### src/rtl/sdrpi_net_cfg_pkg.sv
// sdrpi_net_cfg_pkg: states, record layout and validation for the net cfg loader.
// WR0/WR1 exist only when NETCFG_WRITEBACK_EN is defined.
package sdrpi_net_cfg_pkg;

  typedef enum logic [2:0] {
    S_WAIT_IDLE,
    S_RD0,
    S_RD1,
    S_CHECK,
    S_READY
`ifdef NETCFG_WRITEBACK_EN
    ,
    S_WR0,
    S_WR1
`endif
  } state_t;

  localparam int W0_MAGIC_LSB = 48;
  localparam int W0_IP_LSB    = 16;
  localparam int W0_PA_LSB    = 0;
  localparam int W1_MAC_LSB   = 16;
  localparam int W1_PB_LSB    = 0;
  localparam int MAC_MCAST    = 40;

  localparam logic [15:0] DEF_MAGIC = 16'hC0DE;

  function automatic logic cfg_rec_valid(
    input logic [15:0] magic,
    input logic [15:0] exp_magic,
    input logic [31:0] ip,
    input logic [47:0] mac,
    input logic [15:0] pa,
    input logic [15:0] pb
  );
    return (magic == exp_magic)
        && (ip != 32'h0)
        && (ip != 32'hFFFF_FFFF)
        && !mac[MAC_MCAST]
        && (mac != 48'h0)
        && (pa != 16'h0)
        && (pb != 16'h0);
  endfunction

  function automatic logic [63:0] rec_word0(
    input logic [15:0] magic,
    input logic [31:0] ip,
    input logic [15:0] pa
  );
    return {magic, ip, pa};
  endfunction

  function automatic logic [63:0] rec_word1(
    input logic [47:0] mac,
    input logic [15:0] pb
  );
    return {mac, pb};
  endfunction

endpackage

### src/rtl/sdrpi_net_cfg_loader.sv
// sdrpi_net_cfg_loader: boot-time EEPROM network config loader with defaults.
// Optional EEPROM write-back path under NETCFG_WRITEBACK_EN.
module sdrpi_net_cfg_loader
  import sdrpi_net_cfg_pkg::*;
#(
  parameter logic [31:0] DEF_IP      = 32'hC0A8_0380,
  parameter logic [47:0] DEF_MAC     = 48'h0002_0000_0000,
  parameter logic [15:0] DEF_PORT_A  = 16'd8080,
  parameter logic [15:0] DEF_PORT_B  = 16'd8090,
  parameter logic [7:0]  CFG_BASE    = 8'h00,
  parameter logic [15:0] MAGIC       = DEF_MAGIC,
  parameter int          TIMEOUT_CYC = 2_500_000
) (
  input  logic        clk_125m,
  input  logic        rst_n,
  input  logic        eeprom_idle,
  output logic        rd_req,
  output logic [7:0]  rd_addr,
  input  logic [63:0] rd_u64,
  input  logic        rd_done,
  input  logic        reload,
  output logic [31:0] cfg_my_ip,
  output logic [47:0] cfg_my_mac,
  output logic [15:0] cfg_port_a,
  output logic [15:0] cfg_port_b,
  output logic        cfg_valid,
  output logic        cfg_from_eeprom,
  output logic        cfg_err
`ifdef NETCFG_WRITEBACK_EN
  ,
  output logic        wr_req,
  output logic [7:0]  wr_addr,
  output logic [63:0] wr_u64,
  input  logic        wr_done,
  input  logic        save_req,
  input  logic [31:0] save_ip,
  input  logic [47:0] save_mac,
  input  logic [15:0] save_port_a,
  input  logic [15:0] save_port_b,
  output logic        save_busy,
  output logic        save_err
`endif
);

  localparam logic [21:0] TO_LIM = 22'(TIMEOUT_CYC);

  state_t      r_state;
  state_t      w_next;
  logic [21:0] r_cnt;
  logic        r_done_q;
  logic [63:0] r_w0;
  logic [63:0] r_w1;
  logic [31:0] r_ip;
  logic [47:0] r_mac;
  logic [15:0] r_pa;
  logic [15:0] r_pb;
  logic        r_valid;
  logic        r_from;
  logic        r_err;
  logic        w_to;
  logic        w_rd_ack;
  logic        w_rd_to;
  logic        w_rec_ok;
  logic        w_xfer_ack;

  assign w_to     = (r_cnt >= TO_LIM);
  assign w_rd_ack = rd_done & rd_req;
  assign w_rd_to  = (r_state inside {S_WAIT_IDLE, S_RD0, S_RD1})
                 && (w_next == S_READY);
  assign w_rec_ok = cfg_rec_valid(
    r_w0[W0_MAGIC_LSB +: 16], MAGIC,
    r_w0[W0_IP_LSB +: 32], r_w1[W1_MAC_LSB +: 48],
    r_w0[W0_PA_LSB +: 16], r_w1[W1_PB_LSB +: 16]);

`ifdef NETCFG_WRITEBACK_EN
  logic [31:0] r_s_ip;
  logic [47:0] r_s_mac;
  logic [15:0] r_s_pa;
  logic [15:0] r_s_pb;
  logic        r_busy;
  logic        r_save_err;
  logic        r_err_pulse;
  logic        w_wr_ack;
  logic        w_save_ok;
  logic        w_save_take;
  logic        w_wr_to;

  assign w_wr_ack    = wr_done & wr_req;
  assign w_save_ok   = cfg_rec_valid(MAGIC, MAGIC, save_ip, save_mac,
                                     save_port_a, save_port_b);
  assign w_save_take = (r_state == S_READY) && save_req && !reload;
  assign w_wr_to     = (r_state inside {S_WR0, S_WR1}) && !w_wr_ack
                    && (w_next == S_READY);
  assign w_xfer_ack  = w_rd_ack | w_wr_ack;
  assign save_busy   = r_busy;
  assign save_err    = r_save_err;
`else
  assign w_xfer_ack  = w_rd_ack;
`endif

  always_ff @(posedge clk_125m or negedge rst_n) begin
    if (!rst_n) r_state <= S_WAIT_IDLE;
    else        r_state <= w_next;
  end

  always_comb begin
    w_next = r_state;
    unique case (r_state)
      S_WAIT_IDLE: if (eeprom_idle) w_next = S_RD0;
                   else if (w_to)   w_next = S_READY;
      S_RD0:       if (w_rd_ack)    w_next = S_RD1;
                   else if (w_to)   w_next = S_READY;
      S_RD1:       if (w_rd_ack)    w_next = S_CHECK;
                   else if (w_to)   w_next = S_READY;
      S_CHECK:     w_next = S_READY;
      S_READY:     if (reload)      w_next = S_WAIT_IDLE;
`ifdef NETCFG_WRITEBACK_EN
                   else if (save_req && w_save_ok) w_next = S_WR0;
      S_WR0:       if (w_wr_ack)    w_next = S_WR1;
                   else if (w_to)   w_next = S_READY;
      S_WR1:       if (w_wr_ack || w_to) w_next = S_READY;
`endif
      default:     w_next = S_WAIT_IDLE;
    endcase
  end

  // Request is withheld for one cycle after each completion.
  always_comb begin
    rd_req  = (r_state inside {S_RD0, S_RD1}) && !r_done_q;
    rd_addr = (r_state == S_RD1) ? CFG_BASE + 8'd8 : CFG_BASE;
`ifdef NETCFG_WRITEBACK_EN
    wr_req  = (r_state inside {S_WR0, S_WR1}) && !r_done_q;
    wr_addr = (r_state == S_WR1) ? CFG_BASE + 8'd8 : CFG_BASE;
    wr_u64  = (r_state == S_WR1) ? rec_word1(r_s_mac, r_s_pb)
                                 : rec_word0(MAGIC, r_s_ip, r_s_pa);
`endif
  end

  always_ff @(posedge clk_125m or negedge rst_n) begin
    if (!rst_n) begin
      r_cnt    <= '0;
      r_done_q <= 1'b0;
    end else begin
      r_done_q <= w_xfer_ack;
      if (w_next != r_state) r_cnt <= '0;
      else if (r_cnt != '1)  r_cnt <= r_cnt + 22'd1;
    end
  end

  always_ff @(posedge clk_125m or negedge rst_n) begin
    if (!rst_n) begin
      r_w0    <= '0;
      r_w1    <= '0;
      r_ip    <= DEF_IP;
      r_mac   <= DEF_MAC;
      r_pa    <= DEF_PORT_A;
      r_pb    <= DEF_PORT_B;
      r_valid <= 1'b0;
      r_from  <= 1'b0;
      r_err   <= 1'b0;
    end else begin
      if (r_state == S_RD0 && w_rd_ack) r_w0 <= rd_u64;
      if (r_state == S_RD1 && w_rd_ack) r_w1 <= rd_u64;
      if (r_state == S_READY && reload) r_valid <= 1'b0;
      if (r_state == S_CHECK && w_rec_ok) begin
        r_ip    <= r_w0[W0_IP_LSB +: 32];
        r_mac   <= r_w1[W1_MAC_LSB +: 48];
        r_pa    <= r_w0[W0_PA_LSB +: 16];
        r_pb    <= r_w1[W1_PB_LSB +: 16];
        r_valid <= 1'b1;
        r_from  <= 1'b1;
        r_err   <= 1'b0;
      end
      if ((r_state == S_CHECK && !w_rec_ok) || w_rd_to) begin
        r_ip    <= DEF_IP;
        r_mac   <= DEF_MAC;
        r_pa    <= DEF_PORT_A;
        r_pb    <= DEF_PORT_B;
        r_valid <= 1'b1;
        r_from  <= 1'b0;
        r_err   <= 1'b1;
      end
`ifdef NETCFG_WRITEBACK_EN
      if (r_state == S_WR1 && w_wr_ack) begin
        r_ip   <= r_s_ip;
        r_mac  <= r_s_mac;
        r_pa   <= r_s_pa;
        r_pb   <= r_s_pb;
        r_from <= 1'b1;
      end
`endif
    end
  end

`ifdef NETCFG_WRITEBACK_EN
  // Invalid-value error is a one-cycle pulse; timeout error is sticky.
  always_ff @(posedge clk_125m or negedge rst_n) begin
    if (!rst_n) begin
      r_s_ip      <= '0;
      r_s_mac     <= '0;
      r_s_pa      <= '0;
      r_s_pb      <= '0;
      r_busy      <= 1'b0;
      r_save_err  <= 1'b0;
      r_err_pulse <= 1'b0;
    end else begin
      if (w_save_take) begin
        r_save_err  <= !w_save_ok;
        r_err_pulse <= !w_save_ok;
        if (w_save_ok) begin
          r_s_ip  <= save_ip;
          r_s_mac <= save_mac;
          r_s_pa  <= save_port_a;
          r_s_pb  <= save_port_b;
          r_busy  <= 1'b1;
        end
      end else if (r_err_pulse) begin
        r_save_err  <= 1'b0;
        r_err_pulse <= 1'b0;
      end
      if (r_state == S_WR1 && w_wr_ack) r_busy <= 1'b0;
      if (w_wr_to) begin
        r_busy     <= 1'b0;
        r_save_err <= 1'b1;
      end
    end
  end
`endif

  assign cfg_my_ip       = r_ip;
  assign cfg_my_mac      = r_mac;
  assign cfg_port_a      = r_pa;
  assign cfg_port_b      = r_pb;
  assign cfg_valid       = r_valid;
  assign cfg_from_eeprom = r_from;
  assign cfg_err         = r_err;

endmodule
### config.mk
export PLATFORM = ihp-sg13g2
export DESIGN_NAME = sdrpi_net_cfg_loader
export DESIGN_NICKNAME = d
export VERILOG_FILES = /design/src/rtl/sdrpi_net_cfg_pkg.sv /design/src/rtl/sdrpi_net_cfg_loader.sv
export SDC_FILE = /design/constraint.sdc
export NUM_CORES = 1
export LEC_CHECK = 0
export BUFFER_PORTS_ARGS = -buffer_cell sg13g2_buf_4
export CAP_MARGIN = 20
export CORE_ASPECT_RATIO = 1.75
export CORE_UTILIZATION = 50
export CTS_CLUSTER_SIZE = 5
export DETAILED_ROUTE_END_ITERATION = 7
export GPL_ROUTABILITY_DRIVEN = 0
export PLACE_DENSITY = 0.83
export SLEW_MARGIN = 10
export SYNTH_ARGS = -nofsm -noshare
export SYNTH_HDL_FRONTEND = slang
export SYNTH_SLANG_ARGS = --single-unit
### constraint.sdc
create_clock -name clk_125m -period 2.8 [get_ports clk_125m]
set_input_delay 0.14 -clock clk_125m [delete_from_list [all_inputs] [get_ports clk_125m]]
set_output_delay 0.14 -clock clk_125m [all_outputs]
set_load 0.005 [all_outputs]
## After elaboration in Yosys (flattened, before gate mapping)

Index checks and enable logic that the tools add are counted.
Widths: inputs -> output; s select.

| storage, ports and cells | value |
|---|---|
| output and inout bits | 124 |
| register bits | 269 |
| logic and storage cells | 75 |
| input port bits | 69 |

| cells by class | value |
|---|---|
| add/subtract/negate cells | 1 |
| order comparisons | 1 |
| reduce and logical (&&, ||, !) cells | 27 |
| bitwise operators | 1 |
| multiplexer cells | 24 |
| equality and inequality tests | 9 |

Operators by type and width:

| cell | number |
|---|---|
| $mux 48 | 2 |
| $mux 16 | 4 |
| $mux 32 | 2 |
| $reduce_bool 48->1 | 1 |
| $mux 22 | 2 |
| $ne 32x32->1 const B | 1 |
| $reduce_bool 16->1 | 2 |
| $reduce_bool 32->1 | 1 |
| $add 22x1->22 const B | 1 |
| $ge 22x22->1 const B | 1 |
| $ne 22x22->1 const B | 1 |
| $eq 16x16->1 const B | 1 |
| $mux 3 | 5 |
| $pmux 3 s5 | 1 |
| $logic_and 1x1->1 | 13 |
| $mux 1 | 7 |
| $eq 3x2->1 const B | 2 |
| $eq 3x3->1 const B | 2 |
| $reduce_bool 2->1 | 3 |
| $reduce_bool 3->1 | 2 |
| $mux 4 | 1 |
| $eq 3x1->1 const B | 1 |
| $logic_not 1->1 | 3 |
| $logic_not 3->1 | 1 |
| 3 further kinds | 3 |

## Longest topological paths before layout

Gate-level depths: netlist of run 1.

| depth | value |
|---|---|
| word-level depth | 11 |
| mapped depth | 10 |

## Worst setup path after synthesis of run 1

No wires, ideal clock.

| timing path | value |
|---|---|
| kind | register -> register |
| from | register r_state[1] |
| to | register r_mac[10], in the netlist cfg_my_mac[10] |
| cell stages (with the launch flop) | 11 |
| required time | 2.683 ns |
| data arrival time | 1.112 ns |
| clock period less this slack | 1.229 ns |
| buffers on the path | 5 |
| setup slack | 1.571 ns |
| cells stage by stage | dfrbpq_1 buf_8 and2_1 buf_2 and2_1 buf_2 and3_1 buf_4 buf_8 and4_1 a21o_1 |

| on the way | value |
|---|---|
| cells in the longest elaborated chain, start to end | 10 |
| elaborated cells on any way between the ends | 22 |
| those cells by class | 5 x eq/ne; 7 x mux; 1 x bitwise; 9 x reduce/logical |

RTL lines:

| what | line | text |
|---|---|---|
| from (decl) | sdrpi_net_cfg_loader.sv:47 | `state_t r_state;` |
| from (signal assigned) | sdrpi_net_cfg_loader.sv:103 | `else r_state <= w_next;` |
| $eq 3x1->1 / $eq 3x2->1 (equally long branches) | sdrpi_net_cfg_loader.sv:68, sdrpi_net_cfg_loader.sv:108, sdrpi_net_cfg_loader.sv:129 |  |
| $reduce_bool 2->1 | sdrpi_net_cfg_loader.sv:129 | `rd_req = (r_state inside {S_RD0, S_RD1}) && !r_done_q;` |
| $logic_and 1x1->1 | sdrpi_net_cfg_loader.sv:129 |  |
| $and 1x1->1 | sdrpi_net_cfg_loader.sv:67 | `assign w_rd_ack = rd_done & rd_req;` |
| $mux 3 (on tied branches) | sdrpi_net_cfg_loader.sv:113, sdrpi_net_cfg_loader.sv:111 |  |
| $pmux 3 s5 | sdrpi_net_cfg_loader.sv:108 | `unique case (r_state)` |
| $eq 3x3->1 | sdrpi_net_cfg_loader.sv:69 | `&& (w_next == S_READY);` |
| $logic_and 1x1->1 | sdrpi_net_cfg_loader.sv:69 |  |
| $logic_or 1x1->1 | sdrpi_net_cfg_loader.sv:174 | `if ((r_state == S_CHECK && !w_rec_ok) \|\| w_rd_to) begin` |
| $mux 48 / $reduce_bool 2->1 (equally long branches) | n/a |  |
| to (signal assigned) | sdrpi_net_cfg_loader.sv:167 | `r_mac <= r_w1[W1_MAC_LSB +: 48];` |
| to (decl) | sdrpi_net_cfg_loader.sv:54 | `logic [47:0] r_mac;` |

Parallel ways exist; a longest one is shown, timed or not.
A chain may end at the register's enable or synchronous reset.

## Final worst setup path of run 1

| timing path | value |
|---|---|
| from | register r_w1[37] |
| to | register r_pa[4], in the netlist cfg_port_a[4] |

| on the way | value |
|---|---|
| cells in the longest elaborated chain, start to end | 8 |
| elaborated cells on any way between the ends | 10 |
| those cells by class | 1 x mux; 9 x reduce/logical |

RTL lines:

| what | line | text |
|---|---|---|
| from (decl) | sdrpi_net_cfg_loader.sv:52 | `logic [63:0] r_w1;` |
| from (signal assigned) | sdrpi_net_cfg_loader.sv:163 | `if (r_state == S_RD1 && w_rd_ack) r_w1 <= rd_u64;` |
| $reduce_bool 48->1 * | sdrpi_net_cfg_pkg.sv:39 | `&& (mac != 48'h0)` |
| $logic_and 1x1->1 * | sdrpi_net_cfg_pkg.sv:39 |  |
| $logic_and 1x1->1 * | sdrpi_net_cfg_pkg.sv:40 | `&& (pa != 16'h0)` |
| $logic_and 1x1->1 * | sdrpi_net_cfg_pkg.sv:41 | `&& (pb != 16'h0);` |
| $logic_not 1->1 | sdrpi_net_cfg_loader.sv:174 |  |
| $logic_and 1x1->1 | sdrpi_net_cfg_loader.sv:174 |  |
| $logic_or 1x1->1 | sdrpi_net_cfg_loader.sv:174 |  |
| $mux 16 / $reduce_bool 2->1 (equally long branches) | n/a |  |
| to (signal assigned) | sdrpi_net_cfg_loader.sv:168 | `r_pa <= r_w0[W0_PA_LSB +: 16];` |
| to (decl) | sdrpi_net_cfg_loader.sv:55 | `logic [15:0] r_pa;` |

Every way passes the cells marked *; elsewhere a longest branch is shown, timed or not.

==> results.toml, run 1 <==
[setup_path]
cp.depth = 6
cp_top_family = "simple AND/OR/NAND/NOR gates"
critPathSlowestCell = "nor3_1"
reg2reg_depth = 6
start_kind = "flop"
critPathBufInv = 1
worstPathRequired_ps = 2960
cp_max_fo = 8
cp.arrival_ps = 2130
path_cells = "nor4_1 -> nand4_1 -> nor3_1 -> buf_1 -> nor3_1 -> a21o_1"
cp_common_cell = "nor3_1"
crit_path_end_kind = "flop"
crit_type = "reg -> reg"
slowest_delay_ps = 500

[clock_network]
root_buffer = "buf_16"
cts_buffers = 63
tritoncts = "built"
clock_sinks = 269
clk_pin_slew_ps = 20
cts.repair.resized = 0
cts_max_level = 3
cts_buffer_depth = 3
cts_setup_buffers = 0
clk_latency_ps = 270
holdBufCountCts = 0

[floorplanning]
die_x_um = 197.0
well_tap_count = 0
ios = 193
core_sq_um = 45110
rows = 74
dieArea_sq_um = 62760
start_util = 0.5091
die_y_um = 318.5

[timing]
whs_ps = 61.56
drv_slew = 0
finalSetupViolations = 0
worst_pin_slew_ps = 714.0
setup_ws_ps = 829.3
period_needed_ps = 1971
skew_ps = 6.062
fin_setup_tns_ps = 0
rsz0062_at_grt = "no"
finalHoldViolCount = 0
slew_headroom = 0.7153
clock.fmax_mhz = 507.4
fanout_violations = 0
post-route-period-util = 0.7038

[global_routing]
grt_antenna_before_repair = 0
grt_usage = 0.1069
grt_overflow = 0
grt_max_degree = 9
grt_pass1_vias = 9897
grt_pass1_wl_um = 76630

[placement]
placed_cell_area_sq_um = 25750
place_inst = 1322
io_buffers = 185
place_ws_ps = 882.9
dpl.hpwl_um = 39410

[logic_synthesis]
synth_common_cells = "dfrbpq_1 (269), mux2_1 (128), a21o_1 (114)"
synth.avg_cell_area_sq_um = 21.51
synth-seq-cells = 269
netlist_area_sq_um = 22970
yosys.area.top_type = "dfrbpq_1"
synth.top_cell.area_share = 0.5738
postSynthCellCount = 1068
synthMostInstantiatedCell = "dfrbpq_1"
ys_top_cells_by_area = "dfrbpq_1 (57%), mux2_1 (10%), a21o_1 (6.3%)"
ys_seq_area_frac = 0.5738
yosys_warnings = 1
yosysUniqueCellTypes = 33
synth_top_flop_cell = "dfrbpq_1"

[final_layout]
antenna-diode-count = 0
area_growth_pct = 24.97
final_cell_area_sq_um = 28700
stdcell_count = 1388
final_util = 0.6363
final_nets = 1456
drive_gt1_frac = 0.1866

[drt]
vias = 9652
drtIter0Drc = 617
final_antenna_net_count = 0
wl_per_cell_um = 36.75
route.detailed.drc = 0
drt_wl_total_um = 51010
drt_first_pass_iters = 4
viasPerCell = 6.954

[power]
p_leak_nw = 1279
ir_drop_uv = 4935
p_per_area_nw_per_um2 = 480.4
total_power_mw = 13.79

[run_status]
outcome = "finished, final reports clean"

[flow_run]
drv_cap = 0

[min_path]
hold_path.class = "in -> async"
-- registers in the layout (all words and copies together) (netlist names) --
register and cells:
cfg_my_mac 48, cfg_from_eeprom 1, cfg_valid 1, r_done_q 1
r_state 3, cfg_err 1, cfg_port_b 16, r_cnt 22
cfg_port_a 16, cfg_my_ip 32, r_w1 64, r_w0 64
-- worst register-to-register path: cells and delay by family (launching register included) --
kind                   cells  stage delay (ps)
AOI/OAI and AO/OA          1              130
buffers and inverters      1              280
DFF                        1              190
and+or+nand+nor            4             1250
-- where the power goes --
group	switching (mW)	internal, mW
clock	1.34	3.36
combinational	0.868	0.995
sequential	0.598	6.63
total	2.81	11.0
-- cells by family (layout without fill, tap and decap cells) --
logic type,count (synthesis),count (layout),share of synthesized area
compound gates,226,226,0.1254
xor+xnor,12,12,0.007584
flops,269,269,0.5738
buf+inv,193,507,0.07260
other cells,1,7,0.0003160
simple gates,239,239,0.1193
mux,128,128,0.1011
-- layout make-up --
cell class	count	area [sq um]
fillers	2033	16410
flip-flops and latches	269	13180
multi-input cells	605	8116
repair buffers	362	3975
clock buffers	65	2948
inverters	79	430.0
tie cells	7	50.80
clock inverters	1	5.443
-- placed cells by master (no fill, tap or decap), types with 4 or more instances in the layout --
cell	count
nor2_1	8
a221oi_1	70
inv_1	80
a21oi_1	16
buf_4	185
nor3_1	32
a22oi_1	10
dfrbpq_1	269
o21ai_1	13
or3_1	4
and3_1	43
buf_16	65
buf_1	174
nor4_1	31
a21o_1	114
xor2_1	10
and2_1	12
nand3_1	7
nand2_1	13
tielo	7
mux2_1	128
nand4_1	22
and4_1	54
-- layer usage --
metal	global-route usage	wire length [um]
Metal5	0	0
Metal3	0.1526	20980
Metal2	0.2868	28120
Metal4	0.002158	1912
-- worst paths after layout --
check                                           startpoint                         end  slack (ps)
worst max register to register        r_w1[37]$_DFFE_PN0P_   cfg_port_a[4]$_DFFE_PN1P_         830
worst min register to register  cfg_my_mac[40]$_DFFE_PN0P_  cfg_my_mac[40]$_DFFE_PN0P_         280
worst max-delay path                  r_w1[37]$_DFFE_PN0P_   cfg_port_a[4]$_DFFE_PN1P_         830
max in group asynchronous                            rst_n   cfg_my_ip[31]$_DFFE_PN1P_        1790
worst min-delay path                                 rst_n        r_w1[43]$_DFFE_PN0P_          60
min in group clk_125m                           rd_u64[40]        r_w1[40]$_DFFE_PN0P_          70
Note: power is estimated with default switching activity, not from simulation.
==> inputs of run 2 (changes only) <==
Settings changed: PLACE_DENSITY 0.83 to 0.86.
Clock period 2.8 ns to 1.6 ns, I/O delays scaled along.
==> run 2 against run 1 <==
Clock power rose by 75%. Critical path depth rose by 1. Largest power group unchanged. Die area did not move. Clock skew rose by 2.0 ps. Worst setup slack got worse by 800 ps. Via count rose by 6.7%. Global-route usage rose by 0.46 points. Sequential power rose by 75%. Largest cell class unchanged.
==> results.toml, run 2 (same netlist as run 1, synthesis figures left out) <==
[clock_network]
cts_buffer_depth = 3
clk_latency_ps = 270
clk_pin_slew_ps = 20
root_buffer = "buf_16"
clock_sinks = 269
tritoncts = "built"
cts_buffers = 63
cts_max_level = 3

[timing]
finalHoldViolCount = 0
clock.fmax_mhz = 635.6
drv_slew = 0
whs_ps = 45.15
post-route-period-util = 0.9833
fanout_violations = 0
finalSetupViolations = 0
skew_ps = 8.029
fin_setup_tns_ps = 0
period_needed_ps = 1573
rsz0062_at_grt = "yes"
setup_ws_ps = 26.75
slew_headroom = 0.8550
worst_pin_slew_ps = 363.6

[power]
p_clk_frac = 0.337
p_sw_frac = 0.2034
p_sw_mw = 4.969
p_int_mw = 19.46
total_power_mw = 24.44
combPwrFrac = 0.147
power_frac_seq = 0.517
p_per_area_nw_per_um2 = 802.1
ir_drop_uv = 14280
p_leak_nw = 1234

[setup_path]
crit_type = "reg -> reg"
worstPathRequired_ps = 1750
crit_path_end_kind = "flop"
critPathSlowestCell = "nor4_1"
slowest_delay_ps = 330
start_kind = "flop"
cp_max_fo = 8
cp.arrival_ps = 1720
path_cells = "nor4_1 -> nand4_1 -> or3_1 -> buf_4 -> buf_1 -> and3_1 -> a21o_1"

[final_layout]
final_nets = 1571
antenna-diode-count = 0
drive_gt1_frac = 0.2096
final_cell_area_sq_um = 30460
area_growth_pct = 32.63
final_common_cell = "dfrbpq_1"
layout_common_cells = "dfrbpq_1 (267), buf_4 (201), buf_1 (176), mux2_1 (128), a21o_1 (113)"

[drt]
vias = 10300
viasPerCell = 6.850
route.detailed.drc = 0
drt_first_pass_iters = 5
final_antenna_net_count = 0
wl_per_cell_um = 35.16
drtIter0Drc = 758
drt_wl_total_um = 52850

[global_routing]
grt_pass1_vias = 10480
grt_max_degree = 9
grt_usage = 0.1115
grt_pass1_wl_um = 80310
grt_antenna_before_repair = 0
grt_overflow = 0

[floorplanning]
die_x_um = 197.0
start_util = 0.5091
core_sq_um = 45110
well_tap_count = 0
dieArea_sq_um = 62760
die_y_um = 318.5
rows = 74
ios = 193

[placement]
placed_cell_area_sq_um = 26300
dpl.hpwl_um = 40050
place_ws_ps = 26.92
io_buffers = 185

[flow_run]
drv_cap = 0

[min_path]
hold_path.class = "in -> async"

[run_status]
outcome = "finished, final reports clean"
-- run 2: cell count changes in the layout (fill, tap and decap cells not counted), sizes merged --
cell / change
buf: +50
dlygate4sd3: +65
-- run 2: layout make-up --
class,count,area (sq um)
clock buffers,65,2948
clock inverters,1,5.443
fillers,1807,14650
inverters,79,430.0
multi-input cells,605,8158
flip-flops and latches,269,13180
tie cells,7,50.80
repair buffers,477,5690
-- run 2: metal layers --
metal	up-vias	global-route usage	wire, um
Metal1	5041	-	-
Metal2	4818	0.3048	29180
Metal3	434	0.1515	20780
Metal4	2	0.006265	2879
Metal5	-	0	11
-- run 2: power groups by stage --
| stage | Sequential, mW | Clock (mW) | Combinational, mW |
|---|---|---|---|
| floorplan | 12.2 | 0 | 2.38 |
| global placement | 12.6 | 0 | 3.27 |
| detailed placement | 12.6 | 0 | 3.37 |
| CTS | 12.6 | 8.25 | 3.53 |
| global route | 12.8 | 8.52 | 3.88 |
| finish | 12.6 | 8.23 | 3.58 |
-- run 2: what timing repair did --
action / CTS / global route
pin swaps: 1 / 11
setup endpoints to repair: 8 / 93
gates resized for setup: 0 / 13
setup buffers: 2 / 8
hold buffers: 64 / 1
endpoints found under the hold margin: 126 / 2
-- run 2: critical path, delay by kind of cell, from the launching register on --
| kind | cells | cell delay (ps) |
|---|---|---|
| DFF | 1 | 190 |
| buffers and inverters | 2 | 250 |
| and+or+nand+nor | 4 | 890 |
| AOI/OAI and AO/OA | 1 | 120 |
-- run 2: metrics by stage --
stage	util	cells
2_1_floorplan	-	1074
3_3_place_gp	0.5827	1360
3_5_place_dp	0.5831	1362
4_1_cts	0.6720	1494
5_1_grt	0.6753	1503
6_report	0.6753	1503
-- run 2: worst paths after layout --
check | start | endpoint | slack, ps | cells after the start
worst max-delay path | r_w1[63]$_DFFE_PN0P_ | cfg_my_ip[18]$_DFFE_PN0P_ | 30 | 7
worst min-delay path | rst_n | r_w1[41]$_DFFE_PN0P_ | 50 | 1
worst max register to register | r_w1[63]$_DFFE_PN0P_ | cfg_my_ip[18]$_DFFE_PN0P_ | 30 | 7
worst min register to register | cfg_my_mac[40]$_DFFE_PN0P_ | cfg_my_mac[40]$_DFFE_PN0P_ | 270 | 1
max in group asynchronous | rst_n | cfg_my_mac[9]$_DFFE_PN0P_ | 880 | 4
min in group clk_125m | eeprom_idle | r_state[0]$_DFF_PN0_ | 130 | 4
==> inputs of run 3 (changes only) <==
Settings changed: CORE_MARGIN set to 35, CORE_UTILIZATION 50 to 35, PLACE_DENSITY 0.86 to 0.66.
==> run 3 against run 2 <==
Power is essentially flat. Register-to-register slack better by 70 ps. Largest cell class unchanged. Design area rose by 0.28%. Critical path depth is 2 higher. Utilization is 20 points lower. Global-route usage is 4.2 points lower. Clock skew up 1.8 ps. Die area increased by 72%. Final cell count about the same. Wire length is 9.0% higher. First-iteration DRC count decreased by 14%.
==> results.toml, run 3 (same netlist as run 1, synthesis figures left out) <==
[run_status]
outcome = "finished, final reports clean"

[final_layout]
final_nets = 1572
fill_cells = 3578
stdcell_count = 1504
drive_gt1_frac = 0.2161
antenna-diode-count = 0
layout_common_cells = "dfrbpq_1 (269), buf_4 (201), buf_1 (163), mux2_1 (128), a21o_1 (114)"
area_growth_pct = 33.00
final_common_cell = "dfrbpq_1"

[timing]
finalHoldViolCount = 0
rsz0062_at_grt = "no"
finalSetupViolations = 0
slew_headroom = 0.8810
skew_ps = 9.856
post-route-period-util = 0.9396
drv_slew = 0
clock.fmax_mhz = 665.2
setup_ws_ps = 96.70
fanout_violations = 0
worst_pin_slew_ps = 298.3
period_needed_ps = 1503

[clock_network]
clock_sinks = 269
cts_setup_buffers = 0
clk_pin_slew_ps = 20
root_buffer = "buf_16"
tritoncts = "built"
clk_latency_ps = 280
cts_buffers = 63
cts_buffer_depth = 3
cts_max_level = 3

[flow_run]
drv_cap = 0

[setup_path]
reg2reg_from = "r_w1[38]$_DFFE_PN0P_"
cp.arrival_ps = 1660
start_kind = "flop"
crit_start = "r_w1[38]$_DFFE_PN0P_"
critPathSlowestCell = "dfrbpq_1"
path_cells = "nor4_2 -> buf_1 -> nand4_1 -> buf_2 -> or3_1 -> buf_4 -> buf_8 -> and3_1 -> a21o_1"
crit_path_end_kind = "flop"
critPathBufInv = 4
cp_top_family = "simple AND/OR/NAND/NOR gates"
crit_type = "reg -> reg"
slowest_delay_ps = 210
cp_max_fo = 8
worstPathRequired_ps = 1760

[drt]
vias = 10060
drtIter0Drc = 653
route.metal4.wl_um = 1668
metal3_wirelength_um = 25690
wl_per_cell_um = 38.30
drt_wl_total_um = 57600
wl_metal2_um = 30240
route.detailed.drc = 0
viasPerCell = 6.691
final_antenna_net_count = 0
drt_first_pass_iters = 4

[floorplanning]
dieArea_sq_um = 107800
ios = 193
die_x_um = 263.7
die_y_um = 408.9
well_tap_count = 0
rows = 88
core_sq_um = 64350
start_util = 0.3570

[global_routing]
grt_pass1_wl_um = 84720
grt_max_degree = 9
grt_antenna_before_repair = 0
grt_pass1_vias = 10610
grt_overflow = 0
grt_usage = 0.06984

[placement]
place_ws_ps = 6.857
io_buffers = 185
dpl.hpwl_um = 46760
place_inst = 1372

[min_path]
hold_start = "reload"
hold_path.class = "in -> reg"

[power]
ir_drop_uv = 13490
p_leak_nw = 2374
p_per_area_nw_per_um2 = 800.5
-- run 3: area by class of cell --
cell class / instances / area (sq um) / share of cell area
Inverter: 79 / 430.0 / 0.01408
Sequential cell: 269 / 13180 / 0.4314
Multi-Input combinational cell: 605 / 8163 / 0.2672
Timing Repair Buffer: 478 / 5773 / 0.1890
Tie cell: 7 / 50.80 / 0.001663
Clock buffer: 65 / 2948 / 0.09651
Clock inverter: 1 / 5.443 / 0.0001782
-- run 3: through the flow --
step	utilization	setup TNS (ps)	area (sq um)	hold slack [ps]	power [mW]
after floorplan	-	0	23010	177.0	14.59
after global placement	0.4113	-7.279	26460	267.7	16.00
after detailed placement	0.4113	0	26460	278.8	16.09
after CTS	0.4739	0	30490	83.45	24.51
after global routing	0.4748	0	30550	85.13	25.32
final	0.4748	0	30550	102.2	24.46
-- run 3: worst paths after layout --
path / slack, ps / depth (start not counted) / end
setup / recovery: 100 / 9 / cfg_port_b[6]$_DFFE_PN0P_
hold / removal: 100 / 4 / cfg_valid$_DFFE_PN0P_
setup reg to reg: 100 / 9 / cfg_port_b[6]$_DFFE_PN0P_
hold reg to reg: 280 / 1 / cfg_my_mac[40]$_DFFE_PN0P_
max in group asynchronous: 570 / 5 / r_w1[23]$_DFFE_PN0P_
min in group asynchronous: 420 / 2 / cfg_port_b[6]$_DFFE_PN0P_
-- run 3: power breakdown --
group          internal, mW  total (mW)  switching [mW]
clock network          5.88        8.29            2.41
logic                  1.99        3.59            1.61
registers              11.6        12.6           0.975
total                  19.5        24.5            4.99
-- run 3: worst reg2reg max path, stage delays in order, from the launching register on --
cell and delay (ps):
dfrbpq_1 210, nor4_2 200, buf_1 130, nand4_1 110, buf_2 110, or3_1 200
buf_4 130, buf_8 90, and3_1 90, a21o_1 120
-- run 3: what timing repair did --
action | 4_1_cts | 5_1_grt
hold buffers | 66 | 0
gates resized for setup | 0 | 9
endpoints found under the setup margin | 0 | 114
endpoints found under the hold margin | 130 | 0
-- run 3: routing by layer --
layer,global-route usage,vias to the layer above,share of wire
Metal3,0.1098,288,0.45
Metal4,0.0003556,0,0.029
Metal2,0.1755,4712,0.53
Metal1,-,5064,-
Metal5,0,-,0
